<file path="src/rtl/uart_pkg.sv">
// Shared constants for the uart buffering stage: register map, status bit
// positions and the TX/RX sequencer state encodings.
package uart_pkg;

    localparam logic [1:0] REG_DATA   = 2'd0;
    localparam logic [1:0] REG_STATUS = 2'd1;
    localparam logic [1:0] REG_RXCNT  = 2'd2;
    localparam logic [1:0] REG_TXCNT  = 2'd3;

    localparam int ST_RX_NONEMPTY = 0;
    localparam int ST_TX_FULL     = 1;
    localparam int ST_TX_EMPTY    = 2;
    localparam int ST_OVERFLOW    = 3;
    localparam int ST_TX_ACTIVE   = 4;

    typedef enum logic [1:0] {
        TX_IDLE   = 2'd0,
        TX_STROBE = 2'd1,
        TX_WAITHI = 2'd2,
        TX_WAITLO = 2'd3
    } tx_state_t;

    typedef enum logic [1:0] {
        RX_IDLE    = 2'd0,
        RX_ACK     = 2'd1,
        RX_WAITCLR = 2'd2
    } rx_state_t;

endpackage

</file>
<file path="src/rtl/sync_fifo.sv">
// Single-clock FIFO with wrap-bit pointers; a pop on a full FIFO frees the
// slot for a push in the same cycle, a pop on an empty FIFO is ignored.
module sync_fifo #(
    parameter int WIDTH      = 8,
    parameter int DEPTH_LOG2 = 4
) (
    input  logic                  sclk,
    input  logic                  reset,
    input  logic                  push,
    input  logic [WIDTH-1:0]      din,
    input  logic                  pop,
    output logic [WIDTH-1:0]      dout,
    output logic [DEPTH_LOG2:0]   count,
    output logic                  full,
    output logic                  empty
);
    localparam int DEPTH = 1 << DEPTH_LOG2;
    localparam int PW    = DEPTH_LOG2 + 1;
    localparam logic [DEPTH_LOG2:0] FULL_CNT = {1'b1, {DEPTH_LOG2{1'b0}}};

    logic [WIDTH-1:0]    mem [DEPTH];
    logic [DEPTH_LOG2:0] wr_ptr;
    logic [DEPTH_LOG2:0] rd_ptr;
    logic                do_push;
    logic                do_pop;

    assign count   = wr_ptr - rd_ptr;
    assign full    = (count == FULL_CNT);
    assign empty   = (count == '0);
    assign do_pop  = pop && !empty;
    assign do_push = push && (!full || do_pop);
    assign dout    = mem[rd_ptr[DEPTH_LOG2-1:0]];

    always_ff @(posedge sclk or negedge reset) begin
        if (!reset) begin
            wr_ptr <= '0;
            rd_ptr <= '0;
        end else begin
            if (do_push) wr_ptr <= wr_ptr + PW'(1);
            if (do_pop)  rd_ptr <= rd_ptr + PW'(1);
        end
    end

    // Storage needs no reset: pointers alone define what is valid.
    always_ff @(posedge sclk) begin
        if (do_push) mem[wr_ptr[DEPTH_LOG2-1:0]] <= din;
    end

endmodule

</file>
<file path="src/rtl/uart_buffer.sv">
// CPU-facing TX/RX buffering in front of the uart byte handshake.
//   state      | meaning
//   TX_IDLE    | wait for a queued byte and busy_s low, then load u_data
//   TX_STROBE  | u_data settled; u_ss follows in the next cycle
//   TX_WAITHI  | wait for busy_s high, give up after BUSY_TIMEOUT cycles
//   TX_WAITLO  | wait for busy_s low
//   RX_IDLE    | wait for valid_s, capture/queue the byte
//   RX_ACK     | u_rr high for one cycle
//   RX_WAITCLR | wait for valid_s low before re-arming
module uart_buffer
    import uart_pkg::*;
#(
    parameter int DEPTH_LOG2   = 4,
    parameter int BUSY_TIMEOUT = 16
) (
    input  logic       sclk,
    input  logic       reset,
    input  logic [1:0] addr,
    input  logic       wr,
    input  logic       rd,
    input  logic [7:0] wdata,
    output logic [7:0] rdata,
    output logic       irq,
    output logic       u_ss,
    output logic [7:0] u_data,
    input  logic       u_busy,
    input  logic [7:0] u_rec_data,
    input  logic       u_rec_valid,
    output logic       u_rr
);
    localparam int TW = $clog2(BUSY_TIMEOUT + 1);

    logic busy_meta, busy_s, valid_meta, valid_s;

    logic                tx_push, tx_pop, tx_full, tx_empty;
    logic [7:0]          tx_dout;
    logic [DEPTH_LOG2:0] tx_count;
    logic                rx_push, rx_pop, rx_full, rx_empty;
    logic [7:0]          rx_dout;
    logic [DEPTH_LOG2:0] rx_count;

    tx_state_t   tx_state, tx_next;
    rx_state_t   rx_state, rx_next;
    logic [TW-1:0] tx_timer;
    logic        rx_capture, overflow, overflow_set, overflow_clr;
    logic [7:0]  status;

    always_ff @(posedge sclk or negedge reset) begin
        if (!reset) begin
            busy_meta  <= 1'b0;
            busy_s     <= 1'b0;
            valid_meta <= 1'b0;
            valid_s    <= 1'b0;
        end else begin
            busy_meta  <= u_busy;
            busy_s     <= busy_meta;
            valid_meta <= u_rec_valid;
            valid_s    <= valid_meta;
        end
    end

    assign tx_push = wr && (addr == REG_DATA);
    assign rx_pop  = rd && (addr == REG_DATA);
    assign rx_push = rx_capture;

    sync_fifo #(.WIDTH(8), .DEPTH_LOG2(DEPTH_LOG2)) u_tx_fifo (
        .sclk(sclk), .reset(reset), .push(tx_push), .din(wdata), .pop(tx_pop),
        .dout(tx_dout), .count(tx_count), .full(tx_full), .empty(tx_empty)
    );

    sync_fifo #(.WIDTH(8), .DEPTH_LOG2(DEPTH_LOG2)) u_rx_fifo (
        .sclk(sclk), .reset(reset), .push(rx_push), .din(u_rec_data), .pop(rx_pop),
        .dout(rx_dout), .count(rx_count), .full(rx_full), .empty(rx_empty)
    );

    always_comb begin
        tx_next = tx_state;
        tx_pop  = 1'b0;
        case (tx_state)
            TX_IDLE: begin
                if (!tx_empty && !busy_s) begin
                    tx_pop  = 1'b1;
                    tx_next = TX_STROBE;
                end
            end
            TX_STROBE: tx_next = TX_WAITHI;
            TX_WAITHI: begin
                if (busy_s)                tx_next = TX_WAITLO;
                else if (tx_timer == '0)   tx_next = TX_IDLE;
            end
            TX_WAITLO: if (!busy_s) tx_next = TX_IDLE;
            default:   tx_next = TX_IDLE;
        endcase
    end

    // u_ss is registered off STROBE so u_data is settled a full cycle before it.
    always_ff @(posedge sclk or negedge reset) begin
        if (!reset) begin
            tx_state <= TX_IDLE;
            tx_timer <= '0;
            u_data   <= 8'h00;
            u_ss     <= 1'b0;
        end else begin
            tx_state <= tx_next;
            u_ss     <= (tx_state == TX_STROBE);
            if (tx_pop) u_data <= tx_dout;
            if (tx_state == TX_STROBE)
                tx_timer <= TW'(BUSY_TIMEOUT - 1);
            else if (tx_state == TX_WAITHI && tx_timer != '0)
                tx_timer <= tx_timer - TW'(1);
        end
    end

    always_comb begin
        rx_next    = rx_state;
        rx_capture = 1'b0;
        case (rx_state)
            RX_IDLE: begin
                if (valid_s) begin
                    rx_capture = 1'b1;
                    rx_next    = RX_ACK;
                end
            end
            RX_ACK:     rx_next = RX_WAITCLR;
            RX_WAITCLR: if (!valid_s) rx_next = RX_IDLE;
            default:    rx_next = RX_IDLE;
        endcase
    end

    // A full RX FIFO still accepts the byte when the CPU pops in the same cycle.
    assign overflow_set = rx_capture && rx_full && !rx_pop;
    assign overflow_clr = wr && (addr == REG_STATUS) && wdata[ST_OVERFLOW];

    always_ff @(posedge sclk or negedge reset) begin
        if (!reset) begin
            rx_state <= RX_IDLE;
            u_rr     <= 1'b0;
            overflow <= 1'b0;
            irq      <= 1'b0;
        end else begin
            rx_state <= rx_next;
            u_rr     <= rx_capture;
            overflow <= overflow_set || (overflow && !overflow_clr);
            irq      <= !rx_empty || overflow;
        end
    end

    always_comb begin
        status                 = 8'h00;
        status[ST_RX_NONEMPTY] = !rx_empty;
        status[ST_TX_FULL]     = tx_full;
        status[ST_TX_EMPTY]    = tx_empty;
        status[ST_OVERFLOW]    = overflow;
        status[ST_TX_ACTIVE]   = (tx_state != TX_IDLE);
    end

    always_ff @(posedge sclk or negedge reset) begin
        if (!reset) begin
            rdata <= 8'h00;
        end else if (rd) begin
            case (addr)
                REG_DATA:   rdata <= rx_empty ? 8'h00 : rx_dout;
                REG_STATUS: rdata <= status;
                REG_RXCNT:  rdata <= 8'(rx_count);
                default:    rdata <= 8'(tx_count);
            endcase
        end
    end

endmodule
</file>
<file path="config.mk">
export PLATFORM = asap7
export DESIGN_NAME = uart_buffer
export DESIGN_NICKNAME = d
export VERILOG_FILES = /design/src/rtl/uart_pkg.sv /design/src/rtl/sync_fifo.sv /design/src/rtl/uart_buffer.sv
export SDC_FILE = /design/constraint.sdc
export NUM_CORES = 1
export LEC_CHECK = 0
export BUFFER_PORTS_ARGS = -buffer_cell BUFx2_ASAP7_75t_R
export CAP_MARGIN = 25
export CELL_PAD_IN_SITES_DETAIL_PLACEMENT = 1
export CELL_PAD_IN_SITES_GLOBAL_PLACEMENT = 1
export CORE_ASPECT_RATIO = 1.75
export CORE_MARGIN = 1.5
export CORE_UTILIZATION = 30
export CORNER = BC
export CTS_BUF_LIST = BUFx2_ASAP7_75t_R
export DETAILED_ROUTE_END_ITERATION = 16
export GPL_ROUTABILITY_DRIVEN = 0
export GPL_TIMING_DRIVEN = 0
export PLACE_DENSITY = 0.52
export SYNTH_ARGS = -nofsm -noshare
export SYNTH_HDL_FRONTEND = slang
export SYNTH_SLANG_ARGS = --single-unit
export TNS_END_PERCENT = 1
</file>
<file path="constraint.sdc">
# times in ps, capacitances in fF
create_clock -name sclk -period 430 [get_ports sclk]
set_input_delay 0 -clock sclk [delete_from_list [all_inputs] [get_ports sclk]]
set_output_delay 0 -clock sclk [all_outputs]
set_load 1 [all_outputs]
</file>
<file path="asap7_excerpts/config.mk">
# Excerpt of asap7/config.mk
# The design's config.mk overrides what is set with ?=.
export DONT_USE_CELLS          = *x1p*_ASAP7* *xp*_ASAP7*
export DONT_USE_CELLS          += SDF* ICG*
export IO_PLACER_H             ?= M4
export IO_PLACER_V             ?= M5
export PLACE_DENSITY ?= 0.60
export MIN_ROUTING_LAYER       ?= M2
export MIN_CLK_ROUTING_LAYER   ?= M4
export MAX_ROUTING_LAYER       ?= M7
</file>
<file path="asap7_excerpts/tech.lef">
# Excerpt of asap7/lef/asap7_tech_1x_201209.lef
LAYER M1
  TYPE ROUTING ;
  DIRECTION VERTICAL ;
  PITCH 0.036 ;
  WIDTH 0.018 ;
END M1
LAYER M2
  TYPE ROUTING ;
  DIRECTION HORIZONTAL ;
  WIDTH 0.018 ;
  PITCH 0.045 0.036 ;
END M2
LAYER M3
  TYPE ROUTING ;
  DIRECTION VERTICAL ;
  PITCH 0.036 ;
  WIDTH 0.018 ;
END M3
LAYER M4
  TYPE ROUTING ;
  DIRECTION HORIZONTAL ;
  PITCH 0.048 ;
  WIDTH 0.024 ;
END M4
LAYER M5
  TYPE ROUTING ;
  DIRECTION VERTICAL ;
  PITCH 0.048 ;
  WIDTH 0.024 ;
END M5
LAYER M6
  TYPE ROUTING ;
  DIRECTION HORIZONTAL ;
  PITCH 0.064 ;
  WIDTH 0.032 ;
END M6
LAYER M7
  TYPE ROUTING ;
  DIRECTION VERTICAL ;
  PITCH 0.064 ;
  WIDTH 0.032 ;
  TYPE ROUTING ;
  DIRECTION VERTICAL ;
END M7
# Excerpt of asap7/lef/asap7sc7p5t_28_R_1x_220121a.lef
SITE asap7sc7p5t
  CLASS CORE ;
  SIZE 0.054 BY 0.270 ;
END asap7sc7p5t
</file>
<file path="asap7_excerpts/setRC.tcl">
# Excerpt of asap7/setRC.tcl
# Resistance in kohm and capacitance in fF, per um of wire. Final timing uses extracted values instead.
set_layer_rc -layer M2 -resistance 4.62311E-02 -capacitance 1.84542E-01
set_layer_rc -layer M3 -resistance 3.63251E-02 -capacitance 1.53955E-01
set_layer_rc -layer M4 -resistance 2.03083E-02 -capacitance 1.89434E-01
set_layer_rc -layer M5 -resistance 1.93005E-02 -capacitance 1.71593E-01
set_layer_rc -layer M6 -resistance 1.18619E-02 -capacitance 1.76146E-01
set_layer_rc -layer M7 -resistance 1.25311E-02 -capacitance 1.47030E-01
set_wire_rc -signal -resistance 3.23151E-02 -capacitance 1.73323E-01
set_wire_rc -clock -resistance 5.13971E-02 -capacitance 1.44549E-01
</file>
<file path="asap7_excerpts/cells.lib">
/* An excerpt, not the whole library; the values are those that the flow read. Cells: for some kinds
   of gate, the type with the most instances after synthesis (run 1). It also covers part of the
   worst setup path after synthesis (run 1). Some of that path's arcs have their delay table, with
   only the index points near the path's slews and loads. Where several tables fit an arc's edges,
   the slowest sets its delay; tables that set no delay on this path are left out. Further tables
   are examples, with their first few index points only. Units and nominal conditions, the same in
   each file, are given once. Other cells, attributes and tables are omitted. */
/* asap7/lib/NLDM/asap7sc7p5t_AO_RVT_FF_nldm_211120.lib.gz */
library (asap7sc7p5t_AO_RVT_FF_nldm_211120) {
  delay_model : table_lookup;
  capacitive_load_unit (1,ff);
  leakage_power_unit : "1pW";
  time_unit : "1ps";
  voltage_unit : "1V";
  nom_temperature : 0;
  nom_voltage : 0.77;
  operating_conditions (PVT_0P77V_0C) {
    process : 1;
    temperature : 0;
    voltage : 0.77;
  }
  lu_table_template (delay_template_7x7_x1) {
    variable_1 : input_net_transition;
    variable_2 : total_output_net_capacitance;
  }
  cell (AO21x1_ASAP7_75t_R) {
    area : 0.08748;
    leakage_power () {
      value : 82.0151;
    }
    pin (Y) {
      direction : output;
      function : "(A1 * A2) + (B)";
      timing () {
        related_pin : "B";
        timing_sense : positive_unate;
        timing_type : combinational;
        when : "(!A1 * A2)";
        cell_fall (delay_template_7x7_x1) {
          index_1 ("5, 10, 20");
          index_2 ("0.72, 1.44, 2.88");
          values ( \
            "14.9859, 17.1689, 20.9613", \
            "16.1007, 18.2854, 22.0666", \
            "18.1893, 20.3957, 24.1997" \
          );
        }
      }
    }
    pin (A1) {
      direction : input;
      capacitance : 0.620008;
      rise_capacitance : 0.620008;
      fall_capacitance : 0.611597;
    }
    pin (A2) {
      direction : input;
      capacitance : 0.634173;
      rise_capacitance : 0.634173;
      fall_capacitance : 0.634001;
    }
    pin (B) {
      direction : input;
      capacitance : 0.634463;
      rise_capacitance : 0.626818;
      fall_capacitance : 0.634463;
    }
  }
}
/* asap7/lib/NLDM/asap7sc7p5t_INVBUF_RVT_FF_nldm_220122.lib.gz */
library (asap7sc7p5t_INVBUF_RVT_FF_nldm_211120) {
  lu_table_template (delay_template_7x7_x1) {
    variable_1 : input_net_transition;
    variable_2 : total_output_net_capacitance;
  }
  cell (BUFx2_ASAP7_75t_R) {
    area : 0.0729;
    pin (Y) {
      direction : output;
      function : "A";
      timing () {
        related_pin : "A";
        timing_sense : positive_unate;
        timing_type : combinational;
        cell_fall (delay_template_7x7_x1) {
          index_1 ("10, 20, 40");
          index_2 ("5.76, 11.52");
          values ( \
            "21.0313, 27.9712", \
            "24.1683, 31.066", \
            "29.1814, 36.1697" \
          );
        }
      }
    }
    pin (A) {
      direction : input;
      capacitance : 0.577042;
      rise_capacitance : 0.577042;
      fall_capacitance : 0.576706;
    }
  }
  cell (INVx1_ASAP7_75t_R) {
    area : 0.04374;
    leakage_power () {
      value : 32.6162;
    }
    pin (Y) {
      direction : output;
      function : "!A";
      timing () {
        related_pin : "A";
        timing_sense : negative_unate;
        timing_type : combinational;
        cell_fall (delay_template_7x7_x1) {
          index_1 ("20, 40");
          index_2 ("2.88, 5.76");
          values ( \
            "14.3589, 21.2492", \
            "18.6943, 27.2499" \
          );
        }
      }
    }
    pin (A) {
      direction : input;
      capacitance : 0.683716;
      rise_capacitance : 0.683678;
      fall_capacitance : 0.683716;
    }
  }
}
/* asap7/lib/NLDM/asap7sc7p5t_SIMPLE_RVT_FF_nldm_211120.lib.gz */
library (asap7sc7p5t_SIMPLE_RVT_FF_nldm_250407) {
  lu_table_template (delay_template_7x7) {
    variable_1 : input_net_transition;
    variable_2 : total_output_net_capacitance;
  }
  cell (FAx1_ASAP7_75t_R) {
    area : 0.20412;
    pin (CON) {
      direction : output;
      function : "(!A * !B) + (!A * !CI) + (!B * !CI)";
      timing () {
        related_pin : "A";
        timing_sense : negative_unate;
        timing_type : combinational;
        when : "(B * !CI)";
        cell_rise (delay_template_7x7) {
          index_1 ("10, 20, 40");
          index_2 ("0.72, 1.44");
          values ( \
            "15.4004, 19.193", \
            "17.8778, 21.6702", \
            "21.6388, 25.9933" \
          );
        }
      }
    }
    pin (SN) {
      direction : output;
      function : "(A * B * !CI) + (A * !B * CI) + (!A * B * CI) + (!A * !B * !CI)";
    }
    pin (A) {
      direction : input;
      capacitance : 2.04328;
      rise_capacitance : 2.04328;
      fall_capacitance : 2.0414;
    }
    pin (B) {
      direction : input;
      capacitance : 2.24198;
      rise_capacitance : 2.23871;
      fall_capacitance : 2.24198;
    }
    pin (CI) {
      direction : input;
      capacitance : 1.65129;
      rise_capacitance : 1.64904;
      fall_capacitance : 1.65129;
    }
  }
  cell (NAND2x1_ASAP7_75t_R) {
    area : 0.08748;
    cell_leakage_power : 73.0228;
    leakage_power () {
      value : 73.0228;
    }
    pin (Y) {
      direction : output;
      function : "(!A) + (!B)";
      timing () {
        related_pin : "B";
        timing_sense : negative_unate;
        timing_type : combinational;
        cell_fall (delay_template_7x7) {
          index_1 ("20, 40");
          index_2 ("1.44, 2.88");
          values ( \
            "9.95867, 13.8238", \
            "12.2779, 17.3905" \
          );
        }
      }
    }
    pin (A) {
      direction : input;
      capacitance : 1.07898;
      rise_capacitance : 1.07898;
      fall_capacitance : 1.04531;
    }
    pin (B) {
      direction : input;
      capacitance : 1.08055;
      rise_capacitance : 1.07894;
      fall_capacitance : 1.08055;
    }
  }
  cell (NOR2x1_ASAP7_75t_R) {
    area : 0.08748;
    cell_leakage_power : 45.8729;
    leakage_power () {
      value : 45.8729;
    }
    pin (Y) {
      direction : output;
      function : "(!A * !B)";
    }
    pin (A) {
      direction : input;
      capacitance : 1.08944;
      rise_capacitance : 1.05275;
      fall_capacitance : 1.08944;
    }
    pin (B) {
      direction : input;
      capacitance : 1.10419;
      rise_capacitance : 1.10419;
      fall_capacitance : 1.10223;
    }
  }
  cell (XNOR2x2_ASAP7_75t_R) {
    area : 0.16038;
    pin (Y) {
      direction : output;
      function : "(A * B) + (!A * !B)";
      timing () {
        related_pin : "B";
        timing_sense : negative_unate;
        timing_type : combinational;
        when : "!A";
        cell_fall (delay_template_7x7) {
          index_1 ("5, 10");
          index_2 ("1.44, 2.88");
          values ( \
            "24.56, 27.1547", \
            "25.7601, 28.3497" \
          );
        }
      }
    }
    pin (A) {
      direction : input;
      capacitance : 1.08224;
      rise_capacitance : 1.07583;
      fall_capacitance : 1.08224;
    }
    pin (B) {
      direction : input;
      capacitance : 1.01434;
      rise_capacitance : 1.01434;
      fall_capacitance : 0.918217;
    }
  }
}
/* asap7/lib/NLDM/asap7sc7p5t_SEQ_RVT_FF_nldm_220123.lib */
library (asap7sc7p5t_SEQ_RVT_FF_nldm_220123) {
  lu_table_template (delay_template_7x7) {
    variable_1 : input_net_transition;
    variable_2 : total_output_net_capacitance;
  }
  power_lut_template (passive_power_template_7x1) {
    variable_1 : input_transition_time;
  }
  cell (DFFASRHQNx1_ASAP7_75t_R) {
    area : 0.37908;
    pin (QN) {
      direction : output;
      function : "IQN";
      timing () {
        related_pin : "CLK";
        timing_sense : non_unate;
        timing_type : rising_edge;
        cell_fall (delay_template_7x7) {
          index_1 ("5, 10");
          index_2 ("1.44, 2.88, 5.76");
          values ( \
            "40.4407, 46.7566, 56.3899", \
            "41.9779, 48.2945, 57.9249" \
          );
        }
      }
    }
    pin (CLK) {
      direction : input;
      capacitance : 0.503152;
      rise_capacitance : 0.503152;
      fall_capacitance : 0.502958;
    }
    pin (D) {
      direction : input;
      capacitance : 0.623429;
      rise_capacitance : 0.623429;
      fall_capacitance : 0.620511;
    }
    pin (RESETN) {
      direction : input;
      capacitance : 0.802909;
      rise_capacitance : 0.802909;
      fall_capacitance : 0.800303;
    }
    pin (SETN) {
      direction : input;
      capacitance : 1.16446;
      rise_capacitance : 1.16211;
      fall_capacitance : 1.16446;
    }
    ff (IQN,IQNN) {
      clear : "!SETN";
      clocked_on : "CLK";
      next_state : "!D";
      preset : "!RESETN";
    }
  }
  cell (DFFHQNx1_ASAP7_75t_R) {
    area : 0.2916;
    leakage_power () {
      value : 150.698;
    }
    pin (QN) {
      direction : output;
      function : "IQN";
    }
    pin (CLK) {
      direction : input;
      capacitance : 0.52201;
      rise_capacitance : 0.517449;
      fall_capacitance : 0.52201;
      internal_power () {
        when : "(!D * !QN)";
        fall_power (passive_power_template_7x1) {
          index_1 ("5, 10, 20");
          values ( \
            "0.729938, 0.724046, 0.718802" \
          );
        }
      }
    }
    pin (D) {
      direction : input;
      capacitance : 0.62135;
      rise_capacitance : 0.62135;
      fall_capacitance : 0.619256;
    }
    ff (IQN,IQNN) {
      clocked_on : "CLK";
      next_state : "!D";
    }
  }
}
</file>
Yosys cells after proc, flatten, opt, wreduce, memory -nomap -nowiden
Memory sizes are Yosys's and may differ from the RTL's. A register that Yosys moved wholly into a read port is not among the register bits.
Cells that the tools add are included.
{"block": "totals", "reg_bits": 45, "mem_count": 2, "wordCells": 95, "inputBits": 24, "output_inout_bits": 19, "ram_bits": 256}
{"block": "op_classes", "n_addsub": 7, "eq_ne": 14, "mux": 20, "n_reduce_logical": 36}
{"name": "u_rx_fifo.mem", "words": 16, "width": 8, "rd": 1, "rd_clocked_by_memory_dff": 0, "wr": 1, "line_no": "sync_fifo.sv:21", "rtl": "logic [WIDTH-1:0] mem [DEPTH];"}
{"name": "u_tx_fifo.mem", "words": 16, "width": 8, "rd": 1, "rd_clocked_by_memory_dff": 1, "wr": 1, "line_no": "sync_fifo.sv:21"}
{"op": "one-hot mux 8 bit (3 select lines)", "n": 1}
{"op": "adder 5 x 1 -> 5 bit, second input constant", "n": 4}
{"op": "logical NOT 5 bit", "n": 3}
{"op": "logical AND 1 bit", "n": 13}
{"op": "two-way mux 2 bit", "n": 6}
{"op": "equality test 5 bit, second input constant", "n": 2}
{"op": "two-way mux 5 bit", "n": 2}
{"op": "subtractor 5 bit", "n": 2}
{"op": "equality test 2 bit, second input constant", "n": 4}
{"op": "logical NOT 1 bit", "n": 8}
{"op": "two-way mux 1 bit", "n": 8}
{"op": "two-way mux 8 bit", "n": 1}
{"op": "!= test 2 bit, second input constant", "n": 4}
{"op": "one-hot mux 2 bit (4 select lines)", "n": 1}
{"op": "equality test 2 x 1 -> 1 bit, second input constant", "n": 3}
{"op": "logical NOT 2 bit", "n": 3}
{"op": "one-hot mux 2 bit (3 select lines)", "n": 1}
{"op": "nonzero test 5 bit", "n": 1}
{"op": "subtractor 5 x 1 -> 5 bit, second input constant", "n": 1}
{"op": "logical OR 1 bit", "n": 4}
{"op": "nonzero test 2 bit", "n": 2}
{"op": "!= test 3 bit, second input constant", "n": 1}
{"op": "AND reduction 3 bit", "n": 1}
{"op": "AND reduction 2 bit", "n": 1}

Depth between registers and ports, before layout
Gate-level depths: netlist (run 1).
{"block": "depth", "depth_word": 11, "ltp_mapped": 18, "mapped_depth_nobuf": 12}

By module
A second synthesis (run 1) with hierarchy kept.
{"block": "unflattened", "cells_unflattened": 1773, "hier_area_um2": 228.396}
{"module": "sync_fifo (u_rx_fifo)", "area_per_inst_um2": 102.804, "seq_area_each_um2": 41.116, "cells_each": 809, "n_inst": 1}
{"module": "sync_fifo (u_tx_fifo)", "area_per_inst_um2": 102.716, "seq_area_each_um2": 41.116, "cells_each": 807, "n_inst": 1}
{"module": "uart_buffer", "area_per_inst_um2": 22.876, "seq_area_each_um2": 12.510, "cells_each": 157, "n_inst": 1}

Least setup slack after synthesis (run 1)
OpenSTA, ideal clock, no wires.
{"block": "synth_timing", "path_kind": "reg-to-reg", "from": "register u_rx_fifo.rd_ptr[0]", "to": "memory u_rx_fifo.mem[8][6]", "path_stages_with_launch": 18, "arrival_ps": 375.6, "slack_ps": 46.6, "synth_period_minus_slack_ps": 383.4, "path_buffers": 5, "setup_time_ps": 7.8, "required_ps": 422.2, "path_cell_list": "DFFASRHQNx1 -> BUFx2 -> INVx1 -> BUFx2 -> NAND2x1 -> FAx1 -> INVx1 -> FAx1 -> XNOR2x2 -> XNOR2x2 -> NAND2x1 -> AO221x1 -> BUFx3 -> BUFx3 -> AND5x2 -> BUFx3 -> NOR2x1 -> AO21x1"}
{"block": "synth_via", "elab_chain_cells": 8, "word_cells_on_any_way": 10, "cone_classes": "1 x add/sub; 1 x eq/ne; 2 x mux; 6 x reduce/logical"}
{"element": "from (decl)", "line_no": "sync_fifo.sv:23", "rtl": "logic [DEPTH_LOG2:0] rd_ptr;"}
{"element": "from (signal assigned)", "line_no": "sync_fifo.sv:40", "rtl": "if (do_pop) rd_ptr <= rd_ptr + PW'(1);"}
{"element": "subtractor 5 bit (*)", "line_no": "sync_fifo.sv:27", "rtl": "assign count = wr_ptr - rd_ptr;"}
{"element": "logical NOT 5 bit", "line_no": "sync_fifo.sv:29", "rtl": "assign empty = (count == '0);"}
{"element": "logical NOT 1 bit", "line_no": "sync_fifo.sv:30", "rtl": "assign do_pop = pop && !empty;"}
{"element": "logical AND 1 bit", "line_no": "sync_fifo.sv:30"}
{"element": "logical OR 1 bit (*)", "line_no": "sync_fifo.sv:31", "rtl": "assign do_push = push && (!full || do_pop);"}
{"element": "logical AND 1 bit (*)", "line_no": "sync_fifo.sv:31"}
{"element": "two-way mux 1 bit (*)", "line_no": "sync_fifo.sv:46", "rtl": "if (do_push) mem[wr_ptr[DEPTH_LOG2-1:0]] <= din;"}
{"element": "two-way mux 1 bit (not written as such) (*)", "line_no": "sync_fifo.sv:46"}
{"element": "to (decl)", "line_no": "sync_fifo.sv:21"}
Every way passes the cells marked *; elsewhere a longest branch is shown, timed or not.

Final worst setup path (run 1)
{"block": "layout_timing", "from": "register u_tx_fifo.rd_ptr[0]", "to": "memory u_tx_fifo.mem[2][5]"}
{"block": "layout_via", "elab_chain_cells": 11, "word_cells_on_any_way": 13, "cone_classes": "1 x add/sub; 1 x eq/ne; 4 x mux; 7 x reduce/logical"}
{"element": "from (decl)", "line_no": "sync_fifo.sv:23"}
{"element": "from (signal assigned)", "line_no": "sync_fifo.sv:40"}
{"element": "subtractor 5 bit (*)", "line_no": "sync_fifo.sv:27"}
{"element": "logical NOT 5 bit", "line_no": "sync_fifo.sv:29"}
{"element": "logical NOT 1 bit", "line_no": "sync_fifo.sv:30, uart_buffer.sv:81"}
{"element": "logical AND 1 bit", "line_no": "uart_buffer.sv:81", "rtl": "if (!tx_empty && !busy_s) begin"}
{"element": "two-way mux 1 bit", "line_no": "uart_buffer.sv:81"}
{"element": "two-way mux 1 bit", "line_no": "uart_buffer.sv:79", "rtl": "case (tx_state)"}
{"element": "logical AND 1 bit", "line_no": "sync_fifo.sv:30"}
{"element": "logical OR 1 bit (*)", "line_no": "sync_fifo.sv:31"}
{"element": "logical AND 1 bit (*)", "line_no": "sync_fifo.sv:31"}
{"element": "two-way mux 1 bit (*)", "line_no": "sync_fifo.sv:46"}
{"element": "two-way mux 1 bit (not written as such) (*)", "line_no": "sync_fifo.sv:46"}
{"element": "to (decl)", "line_no": "sync_fifo.sv:21"}
Marks and branches as above.

Cells and area after synthesis (run 1), for the excerpt's cell types
{"lib_cell": "AO21x1", "n": 258, "area_um2": 22.570}
{"lib_cell": "DFFHQNx1", "n": 256, "area_um2": 74.650}
{"lib_cell": "INVx1", "n": 223, "area_um2": 9.754}
{"lib_cell": "NAND2x1", "n": 174, "area_um2": 15.222}
{"lib_cell": "NOR2x1", "n": 144, "area_um2": 12.597}
{"lib_cell": "BUFx2", "n": 122, "area_um2": 8.894}
{"lib_cell": "DFFASRHQNx1", "n": 53, "area_um2": 20.091}
{"lib_cell": "XNOR2x2", "n": 27, "area_um2": 4.330}
{"lib_cell": "FAx1", "n": 3, "area_um2": 0.612}
{"lib_cell": "other types (27)", "n": 516, "area_um2": 54.281}
{"lib_cell": "total", "n": 1776, "area_um2": 223.001}

Cell delays on the worst setup path before layout (run 1)
OpenSTA, ideal clock, no wires.
{"block": "synth_launch", "path_kind": "reg-to-reg", "launch_clk_at_ps": 0.0}
{"lib_cell": "DFFASRHQNx1", "pins": "CLK to QN", "edges": "rise to fall", "input_transition_ps": 0.0, "fanout": 2, "load_cap_fF": 1.49, "arc_delay_ps": 39.1, "out_arrival_ps": 39.1}
{"lib_cell": "BUFx2", "pins": "A to Y", "edges": "fall to fall", "input_transition_ps": 19.3, "fanout": 10, "load_cap_fF": 8.90, "arc_delay_ps": 27.7, "out_arrival_ps": 66.9}
{"lib_cell": "INVx1", "pins": "A to Y", "edges": "fall to rise", "input_transition_ps": 25.0, "fanout": 3, "load_cap_fF": 1.47, "arc_delay_ps": 12.6, "out_arrival_ps": 79.5}
{"lib_cell": "BUFx2", "pins": "A to Y", "edges": "rise to rise", "input_transition_ps": 15.3, "fanout": 10, "load_cap_fF": 7.20, "arc_delay_ps": 24.2, "out_arrival_ps": 103.6}
{"lib_cell": "NAND2x1", "pins": "B to Y", "edges": "rise to fall", "input_transition_ps": 24.3, "fanout": 1, "load_cap_fF": 2.04, "arc_delay_ps": 12.2, "out_arrival_ps": 115.8}
{"lib_cell": "FAx1", "pins": "A to CON", "edges": "fall to rise", "input_transition_ps": 16.0, "fanout": 1, "load_cap_fF": 0.68, "arc_delay_ps": 16.7, "out_arrival_ps": 132.5}
{"lib_cell": "INVx1", "pins": "A to Y", "edges": "rise to fall", "input_transition_ps": 28.3, "fanout": 2, "load_cap_fF": 3.12, "arc_delay_ps": 16.8, "out_arrival_ps": 149.3}
{"lib_cell": "FAx1", "pins": "A to CON", "edges": "fall to rise", "input_transition_ps": 21.3, "fanout": 1, "load_cap_fF": 1.01, "arc_delay_ps": 19.7, "out_arrival_ps": 169.0}
{"lib_cell": "XNOR2x2", "pins": "B to Y", "edges": "rise to rise", "input_transition_ps": 33.0, "fanout": 1, "load_cap_fF": 1.01, "arc_delay_ps": 26.0, "out_arrival_ps": 195.0}
{"lib_cell": "XNOR2x2", "pins": "B to Y", "edges": "rise to fall", "input_transition_ps": 8.2, "fanout": 3, "load_cap_fF": 2.25, "arc_delay_ps": 26.8, "out_arrival_ps": 221.8}
{"lib_cell": "NAND2x1", "pins": "A to Y", "edges": "fall to rise", "input_transition_ps": 10.7, "fanout": 1, "load_cap_fF": 0.53, "arc_delay_ps": 9.1, "out_arrival_ps": 230.9}
{"lib_cell": "AO221x1", "pins": "C to Y", "edges": "rise to rise", "input_transition_ps": 9.4, "fanout": 1, "load_cap_fF": 0.69, "arc_delay_ps": 14.8, "out_arrival_ps": 245.7}
{"lib_cell": "BUFx3", "pins": "A to Y", "edges": "rise to rise", "input_transition_ps": 9.8, "fanout": 10, "load_cap_fF": 6.22, "arc_delay_ps": 18.0, "out_arrival_ps": 263.7}
{"lib_cell": "BUFx3", "pins": "A to Y", "edges": "rise to rise", "input_transition_ps": 15.6, "fanout": 10, "load_cap_fF": 9.86, "arc_delay_ps": 22.9, "out_arrival_ps": 286.7}
{"lib_cell": "AND5x2", "pins": "D to Y", "edges": "rise to rise", "input_transition_ps": 22.8, "fanout": 7, "load_cap_fF": 7.32, "arc_delay_ps": 41.1, "out_arrival_ps": 327.8}
{"lib_cell": "BUFx3", "pins": "A to Y", "edges": "rise to rise", "input_transition_ps": 29.5, "fanout": 10, "load_cap_fF": 7.28, "arc_delay_ps": 23.5, "out_arrival_ps": 351.3}
{"lib_cell": "NOR2x1", "pins": "B to Y", "edges": "rise to fall", "input_transition_ps": 18.1, "fanout": 1, "load_cap_fF": 0.63, "arc_delay_ps": 8.2, "out_arrival_ps": 359.5}
{"lib_cell": "AO21x1", "pins": "B to Y", "edges": "fall to fall", "input_transition_ps": 11.3, "fanout": 1, "load_cap_fF": 0.62, "arc_delay_ps": 16.1, "out_arrival_ps": 375.6}
{"block": "synth_path_end", "arrival_ps": 375.6, "required_ps": 422.2, "slack_ps": 46.6}

==> impl_metrics.yaml, run 1 <==
floorplanning:
  die_h_um: 39.07
  ioPinCount: 43
  initial_core_util: 0.3018
  fp.dieArea_sq_um: 922.3
  fp.dieW_um: 23.61
  core-area_sq_um: 738.8
  rows: 133
worst_setup_path:
  worst_path_largest_cell_delay_ps: 62
  critical_path_buf_inv_count: 6
  crit_path_top_delay_cell: "NAND2x1"
  arrival_ps: 498
  cp_max_fo: 10
  crit_type: "flip-flop to flip-flop"
  cp-start-kind: "flip-flop"
  path_delay_family: "buffers and inverters"
  endpoint_kind: "flip-flop"
  path_cells: "BUFx2 -> INVx1 -> BUFx3 -> BUFx4f -> NAND2x1 -> FAx1 -> XNOR2x2 -> XNOR2x2 -> INVx1 -> AND4x1 -> BUFx3 -> AOI211x1 -> NAND2x1 -> AO21x1"
  cp.required_ps: 501
drt:
  first_iter_violations: 327
  num_vias: 16719
  drc: 0
  ant_nets: 0
  avgViaCountPerCell: 7.028
  drt_first_pass_iters: 4
  routedWlPerCell_um: 3.080
  wirelength_mm: 7.328
placed_design:
  portBuffers: 40
  post-dp-hpwl_mm: 5.370
  place_area_sq_um: 235.9
cts:
  clockRootBuffer: "BUFx2"
  clk_latency_ps: 81
  cts_tree: "built"
  htreeDepth: 2
  cts_buffers: 54
  path_clk_slew_ps: 21
  cts_sinks: 309
  cts_buffer_depth: 3
pwr:
  powerDensity_mw_per_mm2: 24670
  p_leak_nw: 148.4
  power.total_mw: 6.285
  peakVddDrop_mv: 4.220
cells_and_area:
  regArea_sq_um: 94.74
  drive_gt1_frac: 0.3341
  mostFrequentLayoutCell: "BUFx2"
  final_area_sq_um: 254.7
  fillers: 4389
  nets: 2104
  multi_input_comb_area_sq_um: 108.3
  antenna_cells: 0
  area_growth_pct: 14.22
  final_cell_mix: "BUFx2 (389), AO21x1 (258), DFFHQNx1 (256)"
logic_synthesis:
  syn_area_sq_um: 223.0
  yosys_warnings: 1
  syn_avg_cell_area_sq_um: 0.1256
  yosysSeqAreaShare: 0.4248
  ys_seq_elements: 309
  ys_async_sr_fraction: 0.1715
  synthCells: 1776
  yosysUniqueCellTypes: 36
  ys.flop_type: "DFFHQNx1"
status:
  outcome: "completed"
global_route:
  grt_max_degree: 54
  grt_use_total: 0.09365
  grt_pass1_vias: 15936
  grt-ovfl-total: 0
  grt_first_pass_wirelength_mm: 10.26
timing:
  grt_setup_unrepaired: "yes"
  maxSlewHeadroom: 0.3872
  setup_viol: 0
  worstMarginPinSlew_ps: 196.1
  hold_viol_final: 0
  max_freq_mhz: 2342
  maxSlewViolCount: 0
  fin_worst_skew_ps: 7.183
  fin_crit_sh: 0.9928
  period_needed_ps: 426.9
flow_run:
  maxCapViolations: 0
worst_hold_path:
  min_path_type: "input port to asynchronous set/reset pin"
==> synthesized netlist by cell type, drive strengths merged (6+ instances only) <==
cell type  count  area (sq um)
AND5           6         1.750
OR4           35         3.572
AOI21          7        0.8165
OR3           57         4.986
BUF          139         10.38
INV          225         9.871
OAI21          9         1.050
NAND2        174         15.22
AO21         258         22.57
OR2           10        0.8748
OA211        123         14.35
OA21          71         7.246
XNOR2         27         4.330
AND3         109         9.535
AND4          13         1.327
XOR2           6        0.9623
NOR2         144         12.60
AND2          24         2.100
DFFASRHQN     53         20.09
DFFHQN       256         74.65
==> area by class of cell <==
type                       count  share of cell area
inverter                     225             0.03881
multi-input combinational   1102              0.4250
clock inverter                 7            0.001431
tie                           53            0.009101
timing repair buffer         193             0.05627
clock buffer                  85             0.02433
tap                          266             0.03045
buffer                       139             0.04264
sequential                   309              0.3720
==> registers in the layout, indices dropped and copies added, names as in the netlist <==
signal	count
busy_s	1
u_tx_fifo.rd_ptr	5
u_rr	1
overflow	1
tx_timer	5
u_rx_fifo.rd_ptr	5
irq	1
valid_meta	1
rx_state	2
valid_s	1
u_tx_fifo.mem	128
u_tx_fifo.wr_ptr	5
busy_meta	1
tx_state	2
rdata	8
u_rx_fifo.wr_ptr	5
u_data	8
u_ss	1
u_rx_fifo.mem	128
==> per-stage QoR <==
stage / worst slack, ps / instances / TNS [ps] / hold slack, ps / utilization
floorplan: 46.63 / 1828 / 0 / -16.90 / -
global placement: -36.67 / 2134 / -2605 / 1.367 / 0.3194
detailed placement: -35.98 / 2134 / -2590 / 1.211 / 0.3194
CTS: -0.2320 / 2377 / -0.2320 / 0.7157 / 0.3438
global route: -5.216 / 2379 / -34.83 / 0.04836 / 0.3448
finish: 3.083 / 2379 / 0 / 7.374 / 0.3448
==> tightest hold or removal path: cells and delay by family <==
family                 cells  cell delay, ps
buffers and inverters      6             118
==> power breakdown <==
part | total [mW] | internal [mW] | switching (mW)
sequential | 2.35 | 1.99 | 0.355
clock | 0.677 | 0.260 | 0.417
combinational | 3.26 | 1.60 | 1.66
total | 6.28 | 3.86 | 2.43
==> cell families after synthesis <==
group                    share of synthesized area
other                                    0.0001961
AO/OA/AOI/OAI                               0.2195
adder cells (fa/ha/maj)                   0.003923
buffers and inverters                      0.09081
flip-flops                                  0.4248
XOR/XNOR                                   0.02373
AND/OR/NAND/NOR                             0.2369
==> metal layers <==
| metal | vias up | part of all wire | GRT usage | routed length [um] |
|---|---|---|---|---|
| M7 | - | 0 | 0 | 0 |
| M6 | 0 | 0 | 0 | 0 |
| M5 | 0 | 0.029 | 0.02116 | 211 |
| M4 | 137 | 0.040 | 0.01541 | 293 |
| M3 | 536 | 0.62 | 0.2496 | 4568 |
| M2 | 9578 | 0.31 | 0.1550 | 2254 |
| M1 | 6468 | - | - | - |
==> worst paths after layout <==
kind | cells after the start | slack [ps] | to | startpoint
hold reg to reg | 1 | 27 | valid_s | valid_meta
max in group asynchronous | 6 | 375 | valid_meta | reset
setup reg to reg | 14 | 3 | u_tx_fifo.mem[2][5] | u_tx_fifo.rd_ptr[0]
setup / recovery | 14 | 3 | u_tx_fifo.mem[2][5] | u_tx_fifo.rd_ptr[0]
hold / removal | 6 | 7 | busy_meta | reset
min in group sclk | 7 | 11 | rdata[2] | addr[0]
==> timing repair <==
item,CTS,global route
setup buffers,4,2
setup endpoints to repair,192,110
pin swaps,6,0
gates resized for setup,10,15
hold endpoints to repair,325,0
hold buffers,147,0
No activity file was read; power rests on OpenSTA's default activity.
==> run 2, diff against run 1 <==
- SETUP_SLACK_MARGIN: unset -> 30.0
==> impl_metrics.yaml, run 2 (same netlist as run 1, synthesis figures left out) <==
floorplanning:
  ioPinCount: 43
  core-area_sq_um: 738.8
  rows: 133
  fp.dieW_um: 23.61
  initial_core_util: 0.3018
  fp.dieArea_sq_um: 922.3
  die_h_um: 39.07
worst_setup_path:
  cp-start-kind: "flip-flop"
  endpoint_kind: "flip-flop"
  cp_max_fo: 10
  arrival_ps: 485
  cp.required_ps: 505
  crit_path_top_delay_cell: "DFFASRHQNx1"
  crit_type: "flip-flop to flip-flop"
  worst_path_largest_cell_delay_ps: 48
  path_cells: "BUFx6f -> INVx3 -> BUFx12f -> NAND2x1 -> FAx1 -> INVx1 -> FAx1 -> XNOR2x2 -> XNOR2x2 -> NAND2x1 -> AO221x1 -> BUFx6f -> BUFx6f -> AND5x2 -> BUFx3 -> NOR2x1 -> AO21x1"
  path_common_cell: "BUFx6f"
global_route:
  grt_use_total: 0.09372
  use_m2: 0.1553
  m4_usage: 0.01537
  grtUsagem3: 0.2501
  gr-max-usage-layer: "M3"
  grt_max_degree: 54
  grt-ovfl-total: 0
  grt_first_pass_wirelength_mm: 10.27
  grt_pass1_vias: 15944
placed_design:
  post-dp-hpwl_mm: 5.370
  dp.cells: 2134
  place_area_sq_um: 235.9
  portBuffers: 40
cells_and_area:
  drive_gt1_frac: 0.3354
  mostFrequentLayoutCell: "BUFx2"
  final_cell_mix: "BUFx2 (388), AO21x1 (258), DFFHQNx1 (256)"
  antenna_cells: 0
  area_growth_pct: 14.61
  nets: 2108
  fin_cells: 2383
  fillers: 4402
  final_area_sq_um: 255.6
status:
  outcome: "completed"
timing:
  fin_worst_skew_ps: 7.088
  maxSlewViolCount: 0
  worstMarginPinSlew_ps: 196.7
  setup_viol: 0
  hold_viol_final: 0
  period_needed_ps: 409.1
  fin_crit_sh: 0.9515
  maxSlewHeadroom: 0.3854
  grt_setup_unrepaired: "yes"
  max_freq_mhz: 2444
  fin_setup_tns_ps: 0
cts:
  cts_tree: "built"
  path_clk_slew_ps: 18
  cts_buffer_depth: 3
  clk_latency_ps: 81
  cts_buffers: 54
  clockRootBuffer: "BUFx2"
  htreeDepth: 2
  cts_sinks: 309
pwr:
  powerDensity_mw_per_mm2: 24680
  p_leak_nw: 149.7
  peakVddDrop_mv: 4.248
  power.total_mw: 6.308
drt:
  drc: 0
  ant_nets: 0
  routedWlPerCell_um: 3.080
  wirelength_mm: 7.339
  drt_first_pass_iters: 4
  num_vias: 16787
  first_iter_violations: 331
  avgViaCountPerCell: 7.044
worst_hold_path:
  min_path_type: "input port to asynchronous set/reset pin"
flow_run:
  maxCapViolations: 0
==> run 2: critical path: cells and delay by family (launching register included) <==
| kind | cells | cell delay (ps) |
|---|---|---|
| buffers and inverters | 7 | 129 |
| flip-flops | 1 | 48 |
| adder cells (fa/ha/maj) | 2 | 38 |
| XOR/XNOR | 2 | 55 |
| AO/OA/AOI/OAI | 2 | 36 |
| AND/OR/NAND/NOR | 4 | 74 |
==> run 2: layout make-up <==
| cell class | instances | area, sq um | share of cell area |
|---|---|---|---|
| tap | 266 | 7.757 | 0.03035 |
| timing repair buffer | 197 | 14.84 | 0.05807 |
| tie | 53 | 2.318 | 0.009071 |
| buffer | 139 | 11.24 | 0.04398 |
| inverter | 225 | 9.914 | 0.03879 |
| sequential | 309 | 94.74 | 0.3707 |
| clock buffer | 85 | 6.197 | 0.02425 |
| clock inverter | 7 | 0.3645 | 0.001426 |
| multi-input combinational | 1102 | 108.2 | 0.4234 |
==> run 2: final timing paths <==
path                                     startpoint             endpoint  slack [ps]  cells past startpoint
worst max-delay path            u_rx_fifo.rd_ptr[0]  u_rx_fifo.mem[4][6]          21                     17
worst min-delay path                          reset            busy_meta           7                      6
worst max register to register  u_rx_fifo.rd_ptr[0]  u_rx_fifo.mem[4][6]          21                     17
worst min register to register           valid_meta              valid_s          27                      1
max in group asynchronous                     reset           valid_meta         375                      6
min in group sclk                           addr[0]             rdata[2]          11                      7
==> run 2: repair_timing <==
action	in CTS	in global routing
endpoints found under the hold margin	327	0
hold buffers	148	0
resized for setup	33	2
pin swaps	11	0
setup endpoints to repair	214	138
setup buffers	6	3
==> run 2: power by group <==
group	internal (mW)	switching, mW
combinational	1.62	1.66
sequential	1.99	0.355
clock	0.260	0.419
==> run 2: per-stage QoR <==
stage               hold slack [ps]  utilization  worst slack, ps
finish                        6.812       0.3459            20.86
global route                 0.4190       0.3459            11.48
CTS                          0.7157       0.3452            25.46
detailed placement            1.211       0.3194           -35.98
global placement              1.367       0.3194           -36.67
floorplan                    -16.90            -            46.63
==> run 2: metal layers <==
layer / wire length (um) / up-vias
M5: 200 / 0
M7: 0 / -
M1: - / 6475
M6: 0 / 0
M3: 4575 / 549
M2: 2248 / 9631
M4: 314 / 132
==> run 3, diff against run 2 <==
- CORE_UTILIZATION: 30 -> 35
- PLACE_DENSITY: 0.52 -> 0.58
==> impl_metrics.yaml, run 3 (same netlist as run 1, synthesis figures left out) <==
drt:
  ant_nets: 0
  wirelength_mm: 7.171
  drt_first_pass_iters: 4
  routedWlPerCell_um: 3.048
  avgViaCountPerCell: 7.137
  first_iter_violations: 285
  route.m3.wl_mm: 4.427
  drc: 0
  wl_m2_mm: 2.203
  dr_wl_m4_um: 250
  num_vias: 16793
floorplanning:
  fp.dieW_um: 22.08
  fp.dieArea_sq_um: 803.5
  ioPinCount: 43
  initial_core_util: 0.3523
  rows: 123
  core-area_sq_um: 633.0
  die_h_um: 36.39
cts:
  htreeDepth: 2
  path_clk_slew_ps: 22
  clk_latency_ps: 82
  cts_buffers: 53
  cts_buffer_depth: 3
  cts_sinks: 309
  cts_tree: "built"
  clockRootBuffer: "BUFx2"
worst_setup_path:
  arrival_ps: 478
  crit_path_top_delay_cell: "AOI211x1"
  worst_path_largest_cell_delay_ps: 62
  path_cells: "BUFx6f -> INVx2 -> BUFx6f -> BUFx12f -> NAND2x2 -> FAx1 -> XNOR2x2 -> XNOR2x2 -> INVx2 -> AND4x1 -> BUFx3 -> AOI211x1 -> NAND2x1 -> AO21x1"
  cp-start-kind: "flip-flop"
  critPathLaunch: "u_tx_fifo.rd_ptr[0]"
  endpoint_kind: "flip-flop"
  regToRegStartpoint: "u_tx_fifo.rd_ptr[0]"
  cp.required_ps: 500
  crit_type: "flip-flop to flip-flop"
  cp_max_fo: 10
cells_and_area:
  regArea_sq_um: 94.74
  multi_input_comb_area_sq_um: 108.4
  antenna_cells: 0
  mostFrequentLayoutCell: "BUFx2"
  nets: 2097
  area_growth_pct: 14.04
  drive_gt1_frac: 0.3346
  fillers: 4039
  final_cell_mix: "BUFx2 (368), AO21x1 (258), DFFHQNx1 (256)"
  postLayoutCoreUtil: 0.4017
timing:
  max_freq_mhz: 2449
  maxSlewHeadroom: 0.4293
  period_needed_ps: 408.3
  worstMarginPinSlew_ps: 182.6
  fin_setup_tns_ps: 0
  fin_worst_skew_ps: 10.05
  setup_viol: 0
  maxSlewViolCount: 0
  grt_setup_unrepaired: "yes"
  hold_viol_final: 0
  fin_crit_sh: 0.9495
pwr:
  powerDensity_mw_per_mm2: 24660
  power.total_mw: 6.272
  peakVddDrop_mv: 4.711
  p_leak_nw: 149.2
worst_hold_path:
  hp-start: "addr[0]"
  min_path_type: "input port to flip-flop"
global_route:
  grt_pass1_vias: 16249
  grt-ovfl-total: 0
  grt_first_pass_wirelength_mm: 10.15
  grt_use_total: 0.1063
  grt_max_degree: 54
status:
  outcome: "completed"
placed_design:
  post-dp-hpwl_mm: 5.228
  portBuffers: 40
flow_run:
  maxCapViolations: 0
[run 3: layout make-up]
class                   count  area share
plain buffers             139     0.04483
clock buffers              73     0.02093
clock inverters            19    0.004243
inverters                 225     0.03910
multi-input cells        1102      0.4262
flip-flops and latches    309      0.3725
well taps                 246     0.02821
tie cells                  53    0.009116
repair buffers            187     0.05487
[run 3: where the power goes]
| part | total (mW) | leakage (nW) | internal, mW | switching (mW) |
|---|---|---|---|---|
| clock network | 0.659 | 3.76 | 0.234 | 0.425 |
| registers | 2.35 | 45.3 | 1.99 | 0.356 |
| logic | 3.27 | 100 | 1.61 | 1.65 |
[run 3: repair_timing]
item,CTS,global route
cloned,0,0
endpoints found under the hold margin,325,1
setup endpoints to repair,214,136
pin swaps,26,0
setup buffers,2,4
hold buffers,140,1
gates resized for setup,41,2
[run 3: stage by stage]
step           cell area [sq um]  setup WS, ps  cells  hold WS [ps]
3_3_place_gp               235.4        -27.00   2114         1.088
4_1_cts                    253.6         28.13   2348         1.631
3_5_place_dp               235.4        -28.08   2114         1.153
6_report                   254.3         21.73   2353         10.09
5_1_grt                    254.3         12.41   2353        0.3469
2_1_floorplan              225.3         46.63   1828        -16.90
[run 3: worst paths after layout]
path	to	slack (ps)	cells past startpoint
max	u_tx_fifo.mem[6][6]	22	14
min in group asynchronous	irq	12	6
max reg2reg	u_tx_fifo.mem[6][6]	22	14
max in group asynchronous	rx_state[0]	374	6
min reg2reg	busy_s	32	1
min	overflow	10	8
[run 3: metal layers]
metal | global-route usage | share of wire | up-vias
M3 | 0.2814 | 0.62 | 511
M2 | 0.1736 | 0.31 | 9675
M4 | 0.01598 | 0.035 | 153
M7 | 0 | 0 | -
M1 | - | - | 6454
M5 | 0.03115 | 0.040 | 0
M6 | 0 | 0 | 0
[run 3: critical path: cells and delay by family, from the launching register on]
kind / cells / cell delay [ps]
AOI/OAI and AO/OA: 2 / 83
DFF: 1 / 45
xor gates and xnor gates: 2 / 53
adders and majority gates: 1 / 24
and+or+nand+nor: 3 / 91
buffers and inverters: 6 / 83
